===== config.mk =====
export PLATFORM = ihp-sg13g2
export DESIGN_NAME = uart_receiver
export DESIGN_NICKNAME = d
export VERILOG_FILES = /design/src/rtl/uart_receiver.sv
export SDC_FILE = /design/constraint.sdc
export NUM_CORES = 1
export LEC_CHECK = 0
export BUFFER_PORTS_ARGS = -buffer_cell sg13g2_buf_2
export CAP_MARGIN = 20
export CORE_ASPECT_RATIO = 0.8
export CORE_MARGIN = 24
export CORE_UTILIZATION = 35
export DETAILED_ROUTE_END_ITERATION = 8
export GPL_TIMING_DRIVEN = 0
export PLACE_DENSITY = 0.6
export SKIP_LAST_GASP = 1
export SLEW_MARGIN = 20
export SYNTH_ARGS = -nofsm -noshare
export SYNTH_HDL_FRONTEND = slang
export SYNTH_SLANG_ARGS = --single-unit
export TNS_END_PERCENT = 10

===== constraint.sdc =====
create_clock -name baud -period 1.3 [get_ports baud]
set_input_delay 0.26 -clock baud [delete_from_list [all_inputs] [get_ports baud]]
set_output_delay 0.26 -clock baud [all_outputs]
set_load 0.02 [all_outputs]

===== src/rtl/uart_receiver.sv =====
// ---------------------------------------------------------------------------
// uart_receiver
//
// Receive half of the UART. It oversamples the serial line and recovers
// characters of 5 to 8 data bits. Each character has one start bit (0),
// its data bits LSB first, and one stop bit (1). Every received character
// is placed in a parallel register, together with ready, framing-error and
// overrun flags, for the CPU-side read path.
//
// Parameters:
//   OVERSAMPLE  baud cycles per bit (even, >= 4), default 16
//
// Ports:
//   baud       in   1  clock at OVERSAMPLE x bit rate, posedge active
//   rst_n      in   1  asynchronous active-low reset
//   rx         in   1  serial line, asynchronous to baud, idle high
//   re         in   1  receiver enable; new start bits are ignored while low
//   char_size  in   4  data bits per character (clamped to 5..8),
//                      captured when a start bit is detected
//   rd         in   1  read strobe, clears rx_ready and dor
//   data_out   out  8  last received character, zero above the char size
//   rx_ready   out  1  data_out holds a character that has not been read
//   fe         out  1  framing error (stop bit was 0) for data_out
//   dor        out  1  data overrun, a character was lost before rd
//   rx_busy    out  1  a frame is being received
//
// Build option:
//   UART_RX_MAJORITY_EN  when defined, each sample is the 2-of-3 majority of
//                        the synchronized line over the sample edge and the
//                        two edges before it. This rejects single-cycle
//                        glitches. Sample timing is the same either way.
// ---------------------------------------------------------------------------
module uart_receiver #(
    parameter int OVERSAMPLE = 16
) (
    input  logic       baud,
    input  logic       rst_n,
    input  logic       rx,
    input  logic       re,
    input  logic [3:0] char_size,
    input  logic       rd,
    output logic [7:0] data_out,
    output logic       rx_ready,
    output logic       fe,
    output logic       dor,
    output logic       rx_busy
);

    localparam int CW = $clog2(OVERSAMPLE);

    // START samples half a bit after the edge, so it lands mid start bit.
    // DATA and STOP then sample one full bit later each time.
    localparam logic [CW-1:0] HALF_LAST = CW'(OVERSAMPLE / 2 - 1);
    localparam logic [CW-1:0] BIT_LAST  = CW'(OVERSAMPLE - 1);

    typedef enum logic [1:0] {
        IDLE,
        START,
        DATA,
        STOP
    } state_t;

    state_t        state_q, state_d;
    logic [CW-1:0] cnt_q, cnt_d;
    logic [2:0]    bit_q, bit_d;
    logic [2:0]    last_bit_q, last_bit_d;
    logic [7:0]    shift_q, shift_d;
    logic [2:0]    size_last;
    logic          rx_meta;
    logic          rx_s;
    logic          rx_prev;
    logic          sample;
    logic          complete;

    // Two-flop synchronizer for the asynchronous line. rx_prev keeps the
    // previous synchronized value so a falling edge can be detected. All of
    // these reset to the idle (high) level, so a reset never looks like a
    // start bit.
    always_ff @(posedge baud or negedge rst_n) begin
        if (!rst_n) begin
            rx_meta <= 1'b1;
            rx_s    <= 1'b1;
            rx_prev <= 1'b1;
        end else begin
            rx_meta <= rx;
            rx_s    <= rx_meta;
            rx_prev <= rx_s;
        end
    end

`ifdef UART_RX_MAJORITY_EN
    logic rx_prev2;

    // One more stage of history so a sample can vote over three
    // consecutive synchronized values.
    always_ff @(posedge baud or negedge rst_n) begin
        if (!rst_n) begin
            rx_prev2 <= 1'b1;
        end else begin
            rx_prev2 <= rx_prev;
        end
    end

    assign sample = (rx_s & rx_prev) | (rx_s & rx_prev2) | (rx_prev & rx_prev2);
`else
    assign sample = rx_s;
`endif

    // Clamp the requested size to 5..8 and store it as the index of the
    // last data bit, which is what the DATA state compares against.
    always_comb begin
        size_last = 3'd7;
        if (char_size < 4'd5) begin
            size_last = 3'd4;
        end else if (char_size > 4'd8) begin
            size_last = 3'd7;
        end else begin
            size_last = 3'(char_size - 4'd1);
        end
    end

    // State register together with the bit-timing counter, the bit index,
    // the latched character size and the shift register.
    always_ff @(posedge baud or negedge rst_n) begin
        if (!rst_n) begin
            state_q    <= IDLE;
            cnt_q      <= '0;
            bit_q      <= '0;
            last_bit_q <= 3'd7;
            shift_q    <= '0;
        end else begin
            state_q    <= state_d;
            cnt_q      <= cnt_d;
            bit_q      <= bit_d;
            last_bit_q <= last_bit_d;
            shift_q    <= shift_d;
        end
    end

    // Next-state logic for the frame. The character size is captured only
    // at start detection, so changing char_size mid-frame has no effect.
    // re only gates new start detection. A frame already in progress runs
    // to completion even if re drops. The shift register is cleared at
    // start so bits above a short character read as zero.
    always_comb begin
        state_d    = state_q;
        cnt_d      = cnt_q;
        bit_d      = bit_q;
        last_bit_d = last_bit_q;
        shift_d    = shift_q;
        complete   = 1'b0;

        case (state_q)
            IDLE: begin
                cnt_d = '0;
                if (re && rx_prev && !rx_s) begin
                    state_d    = START;
                    bit_d      = '0;
                    shift_d    = '0;
                    last_bit_d = size_last;
                end
            end

            START: begin
                if (cnt_q == HALF_LAST) begin
                    cnt_d = '0;
                    bit_d = '0;
                    // A line that is already high again mid start bit was
                    // noise. Drop it without touching any flags.
                    state_d = sample ? IDLE : DATA;
                end else begin
                    cnt_d = cnt_q + CW'(1);
                end
            end

            DATA: begin
                if (cnt_q == BIT_LAST) begin
                    cnt_d          = '0;
                    shift_d[bit_q] = sample;
                    bit_d          = bit_q + 3'd1;
                    if (bit_q == last_bit_q) begin
                        state_d = STOP;
                    end
                end else begin
                    cnt_d = cnt_q + CW'(1);
                end
            end

            STOP: begin
                if (cnt_q == BIT_LAST) begin
                    cnt_d    = '0;
                    complete = 1'b1;
                    state_d  = IDLE;
                end else begin
                    cnt_d = cnt_q + CW'(1);
                end
            end

            default: begin
                state_d = IDLE;
                cnt_d   = '0;
            end
        endcase
    end

    // CPU-facing registers. When a character completes on the same edge as
    // a read, the new character wins: rx_ready stays set, and that
    // character is not counted as an overrun. fe describes whatever is in
    // data_out, so only a new character changes it.
    always_ff @(posedge baud or negedge rst_n) begin
        if (!rst_n) begin
            data_out <= '0;
            rx_ready <= 1'b0;
            fe       <= 1'b0;
            dor      <= 1'b0;
            rx_busy  <= 1'b0;
        end else begin
            rx_busy <= (state_d != IDLE);
            if (complete) begin
                data_out <= shift_q;
                fe       <= ~sample;
                rx_ready <= 1'b1;
                dor      <= dor | (rx_ready & ~rd);
            end else if (rd) begin
                rx_ready <= 1'b0;
                dor      <= 1'b0;
            end
        end
    end

endmodule


# Yosys cells after proc, flatten, opt, wreduce, memory -nomap -nowiden
# Cells that the tools add are included.
# op_classes
addsub,3
multipliers,0
n_div,0
order_cmp,4
n_eq_ne,9
n_shift,0
muxes,27
bitwise,4
n_reduce_logical,13
# ops
op,n
8-bit two-way mux,2
8-bit one-hot mux with 2 select lines,1
3-bit two-way mux,5
2-bit two-way mux,6
4-bit one-hot mux with 3 select lines,1
3-bit one-hot mux with 3 select lines,1
8-bit bitwise mux,1
4-bit two-way mux,2
2-bit one-hot mux with 4 select lines,1
1-bit two-way mux,6
2-bit != test (second input constant),3
2-bit nonzero test,3
4-bit by 1-bit adder with 4-bit output (second input constant),1
2-bit == test (second input constant),2
4-bit by 3-bit == test with 1-bit output (second input constant),1
4-bit == test (second input constant),1
4-bit > comparator (second input constant),1
3-bit by 4-bit less-than comparator with 1-bit output (second input constant),1
4-bit by 3-bit less-than comparator with 1-bit output (second input constant),1
4-bit AND reduction,1
3-bit by 1-bit adder with 3-bit output (second input constant),1
1-bit demux with 3-bit select,1
3-bit == test,1
3-bit by 1-bit greater-or-equal comparator with 1-bit output (second input constant),1
12 further kinds,15
# totals
register_bits,35
latch_bits,0
ramBits,0
rom_bits,0
output_inout_bits,12
wordCells,73
n_memories,0

# Depth between registers and ports, before layout
# Gate-level depths: netlist of run 1.
# depth
word_depth,7
mapped_depth,6
mapped_depth_nobuf,4

# Worst setup path before layout of run 1
# Ideal clock, no wire load.
# synth_timing
path_kind,reg2reg
startpoint,register state_q[0]
endpoint,register data_out[0]
setup_ns,0.122
arrival_ns,0.861
path_slack_ns,0.317
path_stages_with_launch,6
n_path_buf,2
period_less_slack_ns,0.983
path_cell_list,dfrbpq_1 buf_16 and4_2 nor2b_2 buf_8 mux2_1
# synth_via
elab_chain_len,2
# synth_rtl
element,line,rtl
start: declaration,63,"state_t state_q, state_d;"
start signal: assignment,132,state_q <= state_d;
2-bit == test,153,case (state_q)
1-bit two-way mux,153,
end signal: assignment,220,data_out <= shift_q;
end: declaration,42,"output logic [7:0] data_out,"
# Every way passes these cells.
# A chain may end at the register's enable or synchronous reset.

# Final worst setup path of run 1
# layout_timing
startpoint,register state_q[0]
endpoint,register fe
# layout_via
elab_chain_len,2
# layout_rtl
element,line,rtl
2-bit == test,153,
1-bit two-way mux,153,
end signal: assignment,221,fe <= ~sample;
end: declaration,44,"output logic fe,"
# Every way passes these cells.

==> results of run 1 <==
==> flip-flops by register name (all words and copies together), names as in the netlist, 2 cells and up <==
register and count:
bit_q 3, cnt_q 4, data_out 8, last_bit_q 2, shift_q 8, state_q 2
==> through the flow <==
| stage | total power, mW | hold WS, ps | TNS (ps) | instance area [sq um] | cells |
|---|---|---|---|---|---|
| after floorplan | 2.71 | 184 | 0 | 2930 | 153 |
| after global placement | 2.96 | 185 | 0 | 3110 | 173 |
| after detailed placement | 3.00 | 189 | -1480 | 3180 | 183 |
| after CTS | 3.54 | 127 | 0 | 3360 | 199 |
| after global routing | 3.72 | 108 | 0 | 3390 | 201 |
| final | 3.52 | 139 | 0 | 3390 | 201 |
==> logic make-up after synthesis <==
kind of cell	after synthesis	synth area share, %
AND/OR/NAND/NOR	45	14.7
buffers and inverters	19	6.32
multiplexers	10	6.25
flip-flops	34	56.9
XOR/XNOR	5	2.48
AO/OA/AOI/OAI	40	13.4
==> Yosys cell counts (2+ instances only) <==
library cell and count:
sg13g2_a21o_1 2, sg13g2_a21oi_1 10, sg13g2_a22oi_1 12, sg13g2_and2_1 4, sg13g2_buf_1 3, sg13g2_buf_8 2
sg13g2_dfrbpq_1 34, sg13g2_inv_1 13, sg13g2_mux2_1 9, sg13g2_nand2_1 7, sg13g2_nand2b_1 4, sg13g2_nand3_1 6
sg13g2_nor2_1 6, sg13g2_nor2b_1 6, sg13g2_nor3_1 2, sg13g2_nor4_2 2, sg13g2_o21ai_1 16, sg13g2_xnor2_1 4
==> area by class of cell <==
class	count	area share, %
Buffer	6	3.38
Sequential cell	34	49.2
Timing Repair Buffer	33	8.57
Inverter	13	2.09
Clock inverter	6	0.965
Clock buffer	9	3.86
Multi-Input combinational cell	100	31.9
==> worst paths after layout <==
check                      cells past startpoint                      to
min reg2reg                                    0          rx_s$_DFF_PN1_
max reg2reg                                    7          fe$_DFFE_PN0P_
max in group asynchronous                      4    bit_q[2]$_DFFE_PN0P_
max                                            7          fe$_DFFE_PN0P_
min                                            2       rx_meta$_DFF_PN1_
min in group asynchronous                      2  shift_q[1]$_DFFE_PN0P_
==> power breakdown <==
| group | total [mW] | switching (mW) | internal [mW] |
|---|---|---|---|
| clock | 0.522 | 0.254 | 0.267 |
| combinational | 0.913 | 0.450 | 0.462 |
| sequential | 2.08 | 0.173 | 1.91 |
| total | 3.52 | 0.878 | 2.64 |
==> routing by layer <==
layer	vias up	track usage, %	wire (microns)
Metal1	648	-	-
Metal2	529	8.12	2390
Metal3	16	5.91	2240
Metal4	0	0	112
Metal5	-	0	0
==> what timing repair did <==
action	CTS	global route
resized for setup	3	2
setup buffers	1	2
setup endpoints to repair	8	7
==> metrics.md, run 1 <==
| Metric | Value |
|---|---|
| Run status | `complete, no violations` |
| Residual DRC count | `0` |
| Launching point of the worst reg2reg path | `state_q[0]$_DFF_PN0_` |
| Final worst clock skew | `4.55 ps` |
| Clock Tree Buf Depth | `2` |
| Yosys top cell by area | `sg13g2_dfrbpq_1` |
| Leading cell types in the layout, fill and taps excluded | `sg13g2_dfrbpq_1 (33), sg13g2_buf_2 (20), sg13g2_inv_1 (19)` |
| HPWL after detailed placement | `3560 microns` |
| CP startpoint | `state_q[0]$_DFF_PN0_` |
| Critical path type | `flop to flop` |
| Area contributors post-synth | `sg13g2_dfrbpq_1 (57%), sg13g2_mux2_1 (5.6%), sg13g2_o21ai_1 (5.0%), sg13g2_a22oi_1 (4.4%), sg13g2_a21oi_1 (3.1%)` |
| Die area | `19500 sq um` |
| Critical Path, Cell by Cell | `buf_16 > buf_4 > and4_2 > nor2b_2 > buf_8 > buf_4 > mux2_1` |
| Buffers and inverters on the worst path | `4` |
| Horizontal die dimension | `150 microns` |
| Power density over cell area | `1040 nW/um^2` |
| Number of sinks driven by the clock tree | `34` |
| Post-layout worst setup margin | `75.4 ps` |
| Remaining global-route overflow | `0` |
| H-tree Lvls | `3` |
| Clock tree from TritonCTS | `built` |
| Total CTS buffers | `9` |
| Wire length per cell | `23.6 microns` |
| Io pins | `21` |
| Number of slew-limit violations in the final report | `0` |
| Net count of the mapped netlist | `162` |
| Detail Route Antenna Nets | `0` |
| Count of buffers inserted at the top-level ports | `20` |
| Number of max-capacitance violations reported | `0` |
| Most common library cell in the layout ignoring fill and taps | `sg13g2_dfrbpq_1` |
| Router iterations before antenna repair | `4` |
| Shortest period the worst path allows | `1220 ps` |
| Clk Latency, worst-skew pair | `220 ps` |
| Finish-stage setup viols | `0` |
| Routed via count | `1193` |
| Number of standard-cell rows in the floorplan | `21` |
| Gate family responsible for the most delay along the worst path | `buffers and inverters` |
| Number of instances in the synthesized netlist | `153` |
| Minimum setup slack among reg-to-reg paths | `80 ps` |
| Seq cells post-synth | `34` |
| Worst path most repeated cell | `sg13g2_buf_4` |
| Type of origin of the critical path | `flop` |
| Req. time, crit path | `1410 ps` |
| Top FF cell, synth | `sg13g2_dfrbpq_1` |
| Hold Buf Count CTS | `0` |
| Type of the worst min-delay path | `input pin to flop` |
| Violation count after the first detailed-route iteration | `47` |
| Pin count of the biggest net entering global routing | `9` |
| Final core utilization | `41.7%` |
| Total core area | `8120 sq um` |
| Upper clock frequency limit | `817 MHz` |
| Flip-flop and latch area | `1670 sq um` |
| Number of max-fanout violations in the final report | `0` |
| Arrival time of the worst setup path | `1330 ps` |
| Slew @ Worst Pin | `253 ps` |
| Wire length of the first global-routing pass | `7420 microns` |
| Diodes inserted | `0` |
| Pleak | `313 nW` |
| Type of element capturing the critical path | `flop` |
| Clock input transition at the sequential cells of the worst setup and hold paths | `40 ps` |
| Worst supply voltage drop on vdd | `6310 uV` |
| Slowest-stage cell, CP | `sg13g2_dfrbpq_2` |
| Vertical die dimension | `130 microns` |
| RSZ-0062 raised after global routing | `no` |
| Tap cell count | `0` |
| Net count reported at finish | `206` |
| Worst Min Path Start | `rx` |
| Final weighted congestion in routability-driven placement | `0.471` |
| Total Routed Length | `4750 microns` |
| Library cell used as clock root buffer | `sg13g2_buf_4` |
| Slew HR | `89.9%` |
| Total standard cell area after synthesis | `2930 sq um` |
| Largest stage delay on the critical path | `200 ps` |
| Number of global-route vias before repair | `1245` |
| Final Hold Violating Endpoints | `0` |
| Avg Cell Area, Syn | `19.2 sq um` |
| Via density per instance | `5.94` |
| Synth Warn # | `1` |
| Filler instances | `504` |
| Period utilisation layout | `94.2%` |
| Initial cell density of the core | `36.1%` |
| Overall global routing resource usage | `3.46%` |
| Top cell type's share of synthesized area | `56.9%` |
| Pre-CTS setup slack | `-207 ps` |
| Area growth from synthesis to layout | `15.5%` |
| Number of antenna violations at the first check in global routing | `0` |
| Highest fanout seen on the critical path | `8` |
| Count of distinct cell types in the synthesized netlist | `29` |
| Sequential fraction of the synthesis area | `56.9%` |
| Share of post-route cells with drive strength above 1 | `20.9%` |
| Combined area of the multi-input logic cells | `1080 sq um` |
Power figures use the tool's default switching activity.
==> run 2: changes to the inputs <==
--- a/config.mk
+++ b/config.mk
@@ -6,5 +6,4 @@
 export NUM_CORES = 1
 export LEC_CHECK = 0
-export BUFFER_PORTS_ARGS = -buffer_cell sg13g2_buf_2
 export CAP_MARGIN = 20
 export CORE_ASPECT_RATIO = 0.8
@@ -12,8 +11,8 @@
 export CORE_UTILIZATION = 35
 export DETAILED_ROUTE_END_ITERATION = 8
+export DONT_BUFFER_PORTS = 1
 export GPL_TIMING_DRIVEN = 0
-export PLACE_DENSITY = 0.6
+export PLACE_DENSITY = 0.57
 export SKIP_LAST_GASP = 1
-export SLEW_MARGIN = 20
 export SYNTH_ARGS = -nofsm -noshare
 export SYNTH_HDL_FRONTEND = slang
==> constraint.sdc (replaced) <==
create_clock -name baud -period 1.3 [get_ports baud]
set_input_delay 0.26 -clock baud [delete_from_list [all_inputs] [get_ports baud]]
set_output_delay 0.26 -clock baud [all_outputs]
set_load 0.01 [all_outputs]
==> run 2 against run 1 <==
Compared with the run above:
- clock power shrank 0.8%
- cell count is 12% lower
- largest cell class unchanged
- sequential cell count is the same
- non-clock buffer count fell by 25
- routed wire length fell by 3.8%
- core utilization shrank 2.7 points
- highest routed layer unchanged
- setup slack worse by 9.1 ps
- count of clock-buffer cells in the layout unchanged
- die area did not move
- via count fell by 5.5%
- cell area is 6.4% lower
==> metrics.md, run 2 (synthesis gave the netlist of run 1 again) <==
| Metric | Value |
|---|---|
| Wl on Metal2 | `2640 microns (was 2390 microns)` |
| Vertical die dimension | `130 microns (unchanged)` |
| Metal3 WL | `1880 microns (was 2240 microns)` |
| Share of post-route cells with drive strength above 1 | `12.5% (was 20.9%)` |
| Type of element capturing the critical path | `flop (unchanged)` |
| Library cell used as clock root buffer | `sg13g2_buf_4 (unchanged)` |
| Final worst clock skew | `3.17 ps (was 4.55 ps)` |
| Slew HR | `90.4% (was 89.9%)` |
| RSZ-0062 raised after global routing | `no (unchanged)` |
| Period utilisation layout | `94.9% (was 94.2%)` |
| Residual DRC count | `0 (unchanged)` |
| Die area | `19500 sq um (unchanged)` |
| Pre-CTS setup slack | `-215 ps (was -207 ps)` |
| Clock Tree Buf Depth | `2 (unchanged)` |
| Overall global routing resource usage | `3.47% (was 3.46%)` |
| Number of sinks driven by the clock tree | `34 (unchanged)` |
| Diodes inserted | `0 (unchanged)` |
| Clock network fraction of total power | `15.4% (was 14.8%)` |
| HPWL after detailed placement | `3280 microns (was 3560 microns)` |
| Arrival time of the worst setup path | `1340 ps (was 1330 ps)` |
| Overall power | `3.36 mW (was 3.52 mW)` |
| Number of max-capacitance violations reported | `0 (unchanged)` |
| Net switching share of the total power | `23.7% (was 25.0%)` |
| Total core area | `8120 sq um (unchanged)` |
| Total CTS buffers | `9 (unchanged)` |
| Upper clock frequency limit | `811 MHz (was 817 MHz)` |
| Violation count after the first detailed-route iteration | `81 (was 47)` |
| Clk Latency, worst-skew pair | `220 ps (about the same)` |
| Registers with the highest flip-flop counts | `data_out x8, shift_q x8, cnt_q x4 (unchanged)` |
| Wire length of the first global-routing pass | `7340 microns (was 7420 microns)` |
| Highest metal layer with signal wires | `Metal4 (unchanged)` |
| Number of max-fanout violations in the final report | `0 (unchanged)` |
| Number of global-route vias before repair | `1156 (was 1245)` |
| Placed cell count | `158 (was 183)` |
| Post-layout worst setup margin | `66.3 ps (was 75.4 ps)` |
| Net count reported at finish | `181 (was 206)` |
| Number of slew-limit violations in the final report | `0 (unchanged)` |
| Router iterations before antenna repair | `4 (unchanged)` |
| Pleak | `324 nW (was 313 nW)` |
| Routed via count | `1127 (was 1193)` |
| Sum of Metal4 wire segment lengths after detailed routing | `55 microns (was 112 microns)` |
| Remaining global-route overflow | `0 (unchanged)` |
| Wire length per cell | `26.0 microns (was 23.6 microns)` |
| Shortest period the worst path allows | `1230 ps (was 1220 ps)` |
| Count of buffers inserted at the top-level ports | `0 (was 20)` |
| H-tree Lvls | `3 (unchanged)` |
| Leading cell types in the layout, fill and taps excluded | `sg13g2_dfrbpq_1 (33), sg13g2_inv_1 (19), sg13g2_o21ai_1 (16) (was sg13g2_dfrbpq_1 (33), sg13g2_buf_2 (20), sg13g2_inv_1 (19))` |
| Type of origin of the critical path | `flop (unchanged)` |
| Area growth from synthesis to layout | `8.11% (was 15.5%)` |
| Part of the power in combinational logic | `20.9% (was 26.0%)` |
| Accumulated negative setup slack | `0 ps (unchanged)` |
| Number of standard-cell rows in the floorplan | `21 (unchanged)` |
| Worst supply voltage drop on vdd | `6340 uV (was 6310 uV)` |
| Cell internal power dissipation | `2.56 mW (was 2.64 mW)` |
| Horizontal die dimension | `150 microns (unchanged)` |
| Seq pwr share | `63.7% (was 59.2%)` |
| Run status | `complete, no violations (unchanged)` |
| Clock input transition at the sequential cells of the worst setup and hold paths | `40 ps (about the same)` |
| Final weighted congestion in routability-driven placement | `0.452 (was 0.471)` |
| Count of non-filler cells in the finished layout | `176 (was 201)` |
| Slew @ Worst Pin | `240 ps (was 253 ps)` |
| Clock tree from TritonCTS | `built (unchanged)` |
| Tap cell count | `0 (unchanged)` |
| Total Routed Length | `4570 microns (was 4750 microns)` |
| Finish-stage setup viols | `0 (unchanged)` |
| Power density over cell area | `1060 nW/um^2 (was 1040 nW/um^2)` |
| Detail Route Antenna Nets | `0 (unchanged)` |
| Via density per instance | `6.40 (was 5.94)` |
| Power dissipated by switching net loads | `0.795 mW (was 0.878 mW)` |
| Io pins | `21 (unchanged)` |
| Number of antenna violations at the first check in global routing | `0 (unchanged)` |
| Req. time, crit path | `1410 ps (about the same)` |
| Type of the worst min-delay path | `input pin to flop (unchanged)` |
| Highest fanout seen on the critical path | `8 (unchanged)` |
| Initial cell density of the core | `36.1% (unchanged)` |
| Final Hold Violating Endpoints | `0 (unchanged)` |
| Most common library cell in the layout ignoring fill and taps | `sg13g2_dfrbpq_1 (unchanged)` |
| Pin count of the biggest net entering global routing | `35 (was 9)` |
| Critical path type | `flop to flop (unchanged)` |
[run 2: changes by cell type in the layout (fill, tap and decap cells not counted)]
cell,change
sg13g2_buf_2,-20
sg13g2_buf_1,-5
[run 2: power groups by stage]
stage / combinational, mW / sequential, mW / clock [mW]
2_1_floorplan: 0.573 / 2.09 / 0
3_3_place_gp: 0.651 / 2.16 / 0
3_5_place_dp: 0.684 / 2.16 / 0
4_1_cts: 0.697 / 2.15 / 0.537
5_1_grt: 0.785 / 2.18 / 0.587
6_report: 0.702 / 2.14 / 0.518
[run 2: timing repair]
action                                  in CTS  in global routing
endpoints found under the setup margin       8                  6
setup buffers                                1                  2
resized for setup                            4                  1
pin swaps                                    0                  0
hold buffers                                 0                  0
[run 2: routing by layer]
metal / global-route usage, % / vias to the layer above
Metal4: 0 / 0
Metal5: 0 / -
Metal1: - / 606
Metal2: 9.01 / 508
Metal3: 5.22 / 13
[run 2: layout make-up]
type / instances / area (sq um)
inverter: 13 / 70.8
buffer: 6 / 114
timing repair buffer: 8 / 72.6
clock inverter: 6 / 32.7
multi-input combinational: 100 / 1080
sequential: 34 / 1670
clock buffer: 9 / 131
fill: 509 / 4950
[run 2: path summary, 6_finish.rpt]
| kind | start | end | slack (ps) | cells after the start |
|---|---|---|---|---|
| min reg2reg | rx_meta$_DFF_PN1_ | rx_s$_DFF_PN1_ | 200 | 0 |
| min | rx | rx_meta$_DFF_PN1_ | 90 | 1 |
| max reg2reg | state_q[0]$_DFF_PN0_ | data_out[6]$_DFFE_PN0P_ | 70 | 7 |
| min in group asynchronous | rst_n | shift_q[2]$_DFFE_PN0P_ | 140 | 0 |
| max | state_q[0]$_DFF_PN0_ | data_out[6]$_DFFE_PN0P_ | 70 | 7 |
| max in group asynchronous | rst_n | rx_busy$_DFF_PN0_ | 1140 | 0 |
[run 2: critical path, cell delays in order (launching register included)]
cell,delay (ps)
sg13g2_dfrbpq_2,210
sg13g2_buf_16,70
sg13g2_buf_4,100
sg13g2_and4_2,190
sg13g2_nor2b_2,160
sg13g2_buf_8,100
sg13g2_buf_4,120
sg13g2_mux2_1,170
[run 2: per-stage QoR]
stage	instance area (sq um)	hold WS, ps	utilization (%)
after floorplan	2930	184	-
after global placement	2930	186	36.1
after detailed placement	2970	186	36.6
after CTS	3150	77.1	38.8
after global routing	3170	59.0	39.0
final	3170	86.6	39.0
==> run 3: changes to the inputs <==
Settings changed: GPL_ROUTABILITY_DRIVEN from default to 0, GPL_TIMING_DRIVEN 0 to 1.
==> run 3 against run 2 <==
Compared with the run above:
- global-route usage is essentially flat
- count of clock-buffer cells in the layout unchanged
- setup slack better by 150 ps
- hold slack better by 2.7 ps
- sequential share of layout area is 2.4 points higher
- sequential cell count is the same
- fmax grew 14%
- clock power about the same
- die area did not move
- core utilization is 1.8 points lower
- critical path depth shrank 3
- first-iteration DRC count is 1.2% higher
- critical path type unchanged
- highest routed layer unchanged
==> metrics.md, run 3 (synthesis gave the netlist of run 1 again) <==
| Metric | Value |
|---|---|
| Clock tree from TritonCTS | `built (unchanged)` |
| Placed cell count | `153 (was 158)` |
| Remaining global-route overflow | `0 (unchanged)` |
| RSZ-0062 raised after global routing | `no (unchanged)` |
| Instance area at placement | `2860 sq um (was 2970 sq um)` |
| Filler instances | `525 (was 509)` |
| Worst supply voltage drop on vdd | `8160 uV (was 6340 uV)` |
| Number of antenna violations at the first check in global routing | `0 (unchanged)` |
| Accumulated negative setup slack | `0 ps (unchanged)` |
| Violation count after the first detailed-route iteration | `82 (was 81)` |
| Net count reported at finish | `173 (was 181)` |
| Die area | `19500 sq um (unchanged)` |
| Initial cell density of the core | `36.1% (unchanged)` |
| Flip-flop and latch area | `1670 sq um (about the same)` |
| Most common library cell in the layout ignoring fill and taps | `sg13g2_dfrbpq_1 (unchanged)` |
| Number of max-fanout violations in the final report | `0 (unchanged)` |
| Final core utilization | `37.3% (was 39.0%)` |
| Wire length of the first global-routing pass | `7370 microns (was 7340 microns)` |
| Final Hold Violating Endpoints | `0 (unchanged)` |
| Library cell used as clock root buffer | `sg13g2_buf_4 (unchanged)` |
| Part of the power in combinational logic | `17.8% (was 20.9%)` |
| Clock Tree Buf Depth | `2 (unchanged)` |
| Postcts setup bufs | `0 (was 1)` |
| Total CTS buffers | `9 (unchanged)` |
| Residual DRC count | `0 (unchanged)` |
| Cell internal power dissipation | `2.46 mW (was 2.56 mW)` |
| Io pins | `21 (unchanged)` |
| Router iterations before antenna repair | `4 (unchanged)` |
| Vertical die dimension | `130 microns (unchanged)` |
| Share of post-route cells with drive strength above 1 | `10.1% (was 12.5%)` |
| Largest stage delay on the critical path | `290 ps (was 210 ps)` |
| Tap cell count | `0 (unchanged)` |
| Power density over cell area | `1070 nW/um^2 (was 1060 nW/um^2)` |
| Post-layout worst setup margin | `221 ps (was 66.3 ps)` |
| Final worst clock skew | `5.62 ps (was 3.17 ps)` |
| Number of slew-limit violations in the final report | `0 (unchanged)` |
| Run status | `complete, no violations (unchanged)` |
| Shortest period the worst path allows | `1080 ps (was 1230 ps)` |
| Number of standard-cell rows in the floorplan | `21 (unchanged)` |
| Routed via count | `1087 (was 1127)` |
| Overall power | `3.24 mW (was 3.36 mW)` |
| Upper clock frequency limit | `927 MHz (was 811 MHz)` |
| H-tree Lvls | `3 (unchanged)` |
| Clk Latency, worst-skew pair | `220 ps (about the same)` |
| Pleak | `327 nW (was 324 nW)` |
| Via density per instance | `6.47 (was 6.40)` |
| Power dissipated by switching net loads | `0.782 mW (was 0.795 mW)` |
| Clock network fraction of total power | `15.9% (was 15.4%)` |
| Total core area | `8120 sq um (unchanged)` |
| Clock input transition at the sequential cells of the worst setup and hold paths | `40 ps (about the same)` |
| Area growth from synthesis to layout | `3.22% (was 8.11%)` |
| Hold Buf Count CTS | `0 (unchanged)` |
| Req. time, crit path | `1390 ps (was 1410 ps)` |
| Number of cells on the worst reg-to-reg path | `4 (was 7)` |
| Highest fanout seen on the critical path | `8 (unchanged)` |
| Slowest-stage cell, CP | `sg13g2_nor4_2 (was sg13g2_dfrbpq_2)` |
| Finish-stage setup viols | `0 (unchanged)` |
| Post-route standard cell area excluding fillers | `3020 sq um (was 3170 sq um)` |
| Horizontal die dimension | `150 microns (unchanged)` |
| Period utilisation layout | `83.0% (was 94.9%)` |
| Leading cell types in the layout, fill and taps excluded | `sg13g2_dfrbpq_1 (34), sg13g2_inv_1 (19), sg13g2_o21ai_1 (16) (was sg13g2_dfrbpq_1 (33), sg13g2_inv_1 (19), sg13g2_o21ai_1 (16))` |
| Pin count of the biggest net entering global routing | `35 (unchanged)` |
| Net switching share of the total power | `24.1% (was 23.7%)` |
| Minimum hold slack | `89.3 ps (was 86.6 ps)` |
| Critical Path, Cell by Cell | `nand2b_1 > nor4_2 > a22oi_1 > o21ai_1 (was buf_16 > buf_4 > and4_2 > nor2b_2 > buf_8 > buf_4 > mux2_1)` |
| HPWL after detailed placement | `3260 microns (was 3280 microns)` |
| Worst hold path stage count | `1 (unchanged)` |
| Pre-CTS setup slack | `239 ps (was -215 ps)` |
| Registers with the highest flip-flop counts | `data_out x8, shift_q x8, cnt_q x4 (unchanged)` |
| Wire length per cell | `27.3 microns (was 26.0 microns)` |
| Number of max-capacitance violations reported | `0 (unchanged)` |
| Diodes inserted | `0 (unchanged)` |
| Total Routed Length | `4580 microns (was 4570 microns)` |
| Critical path type | `flop to flop (unchanged)` |
| Slew @ Worst Pin | `251 ps (was 240 ps)` |
| Seq pwr share | `66.3% (was 63.7%)` |
| Overall global routing resource usage | `3.50% (was 3.47%)` |
| Arrival time of the worst setup path | `1170 ps (was 1340 ps)` |
| Combined area of the multi-input logic cells | `1080 sq um (unchanged)` |
| Type of element capturing the critical path | `flop (unchanged)` |
| Type of origin of the critical path | `flop (unchanged)` |
| Count of buffers inserted at the top-level ports | `0 (unchanged)` |
| Type of the worst min-delay path | `input pin to flop (unchanged)` |
| Detail Route Antenna Nets | `0 (unchanged)` |
| Count of non-filler cells in the finished layout | `168 (was 176)` |
| Number of sinks driven by the clock tree | `34 (unchanged)` |
| Slew HR | `90.0% (was 90.4%)` |
| Number of global-route vias before repair | `1127 (was 1156)` |
| Post-cts resize count | `0 (was 4)` |
[run 3: cell count changes in the layout (fill, tap and decap cells not counted), sizes merged]
| cell | previous run | this run |
|---|---|---|
| buf | 23 | 15 |
[run 3: cell type report]
cell class	instances	area share, %
repair buffers	6	1.50
clock inverters	6	1.08
clock buffers	9	4.32
flip-flops and latches	34	55.1
multi-input cells	100	35.7
inverters	13	2.34
[run 3: routing by layer]
layer	wire length, microns	GRT usage (%)	vias up	part of all wire (%)
Metal5	0	0	-	0
Metal4	26	0	0	0.57
Metal3	1920	5.49	4	42
Metal2	2640	8.80	497	58
Metal1	-	-	586	-
[run 3: worst max-delay path: cells and delay by family, from the launching register on]
family,cells,cell delay [ps]
compound gates,2,200
flops,1,260
simple gates,2,490
[run 3: final timing paths]
| check | from | endpoint | slack [ps] |
|---|---|---|---|
| min | rx | rx_meta$_DFF_PN1_ | 90 |
| max in group asynchronous | rst_n | rx_meta$_DFF_PN1_ | 1140 |
| max | state_q[1]$_DFF_PN0_ | shift_q[1]$_DFFE_PN0P_ | 220 |
| min reg2reg | rx_meta$_DFF_PN1_ | rx_s$_DFF_PN1_ | 200 |
| min in group asynchronous | rst_n | bit_q[0]$_DFFE_PN0P_ | 140 |
| max reg2reg | state_q[1]$_DFF_PN0_ | shift_q[1]$_DFFE_PN0P_ | 220 |
[run 3: power by group through the flow]
stage | Clock, mW | Sequential, mW | Combinational (mW)
2_1_floorplan | 0 | 2.09 | 0.573
3_3_place_gp | 0 | 2.17 | 0.563
3_5_place_dp | 0 | 2.18 | 0.570
4_1_cts | 0.532 | 2.17 | 0.578
5_1_grt | 0.583 | 2.20 | 0.656
6_report | 0.516 | 2.15 | 0.578
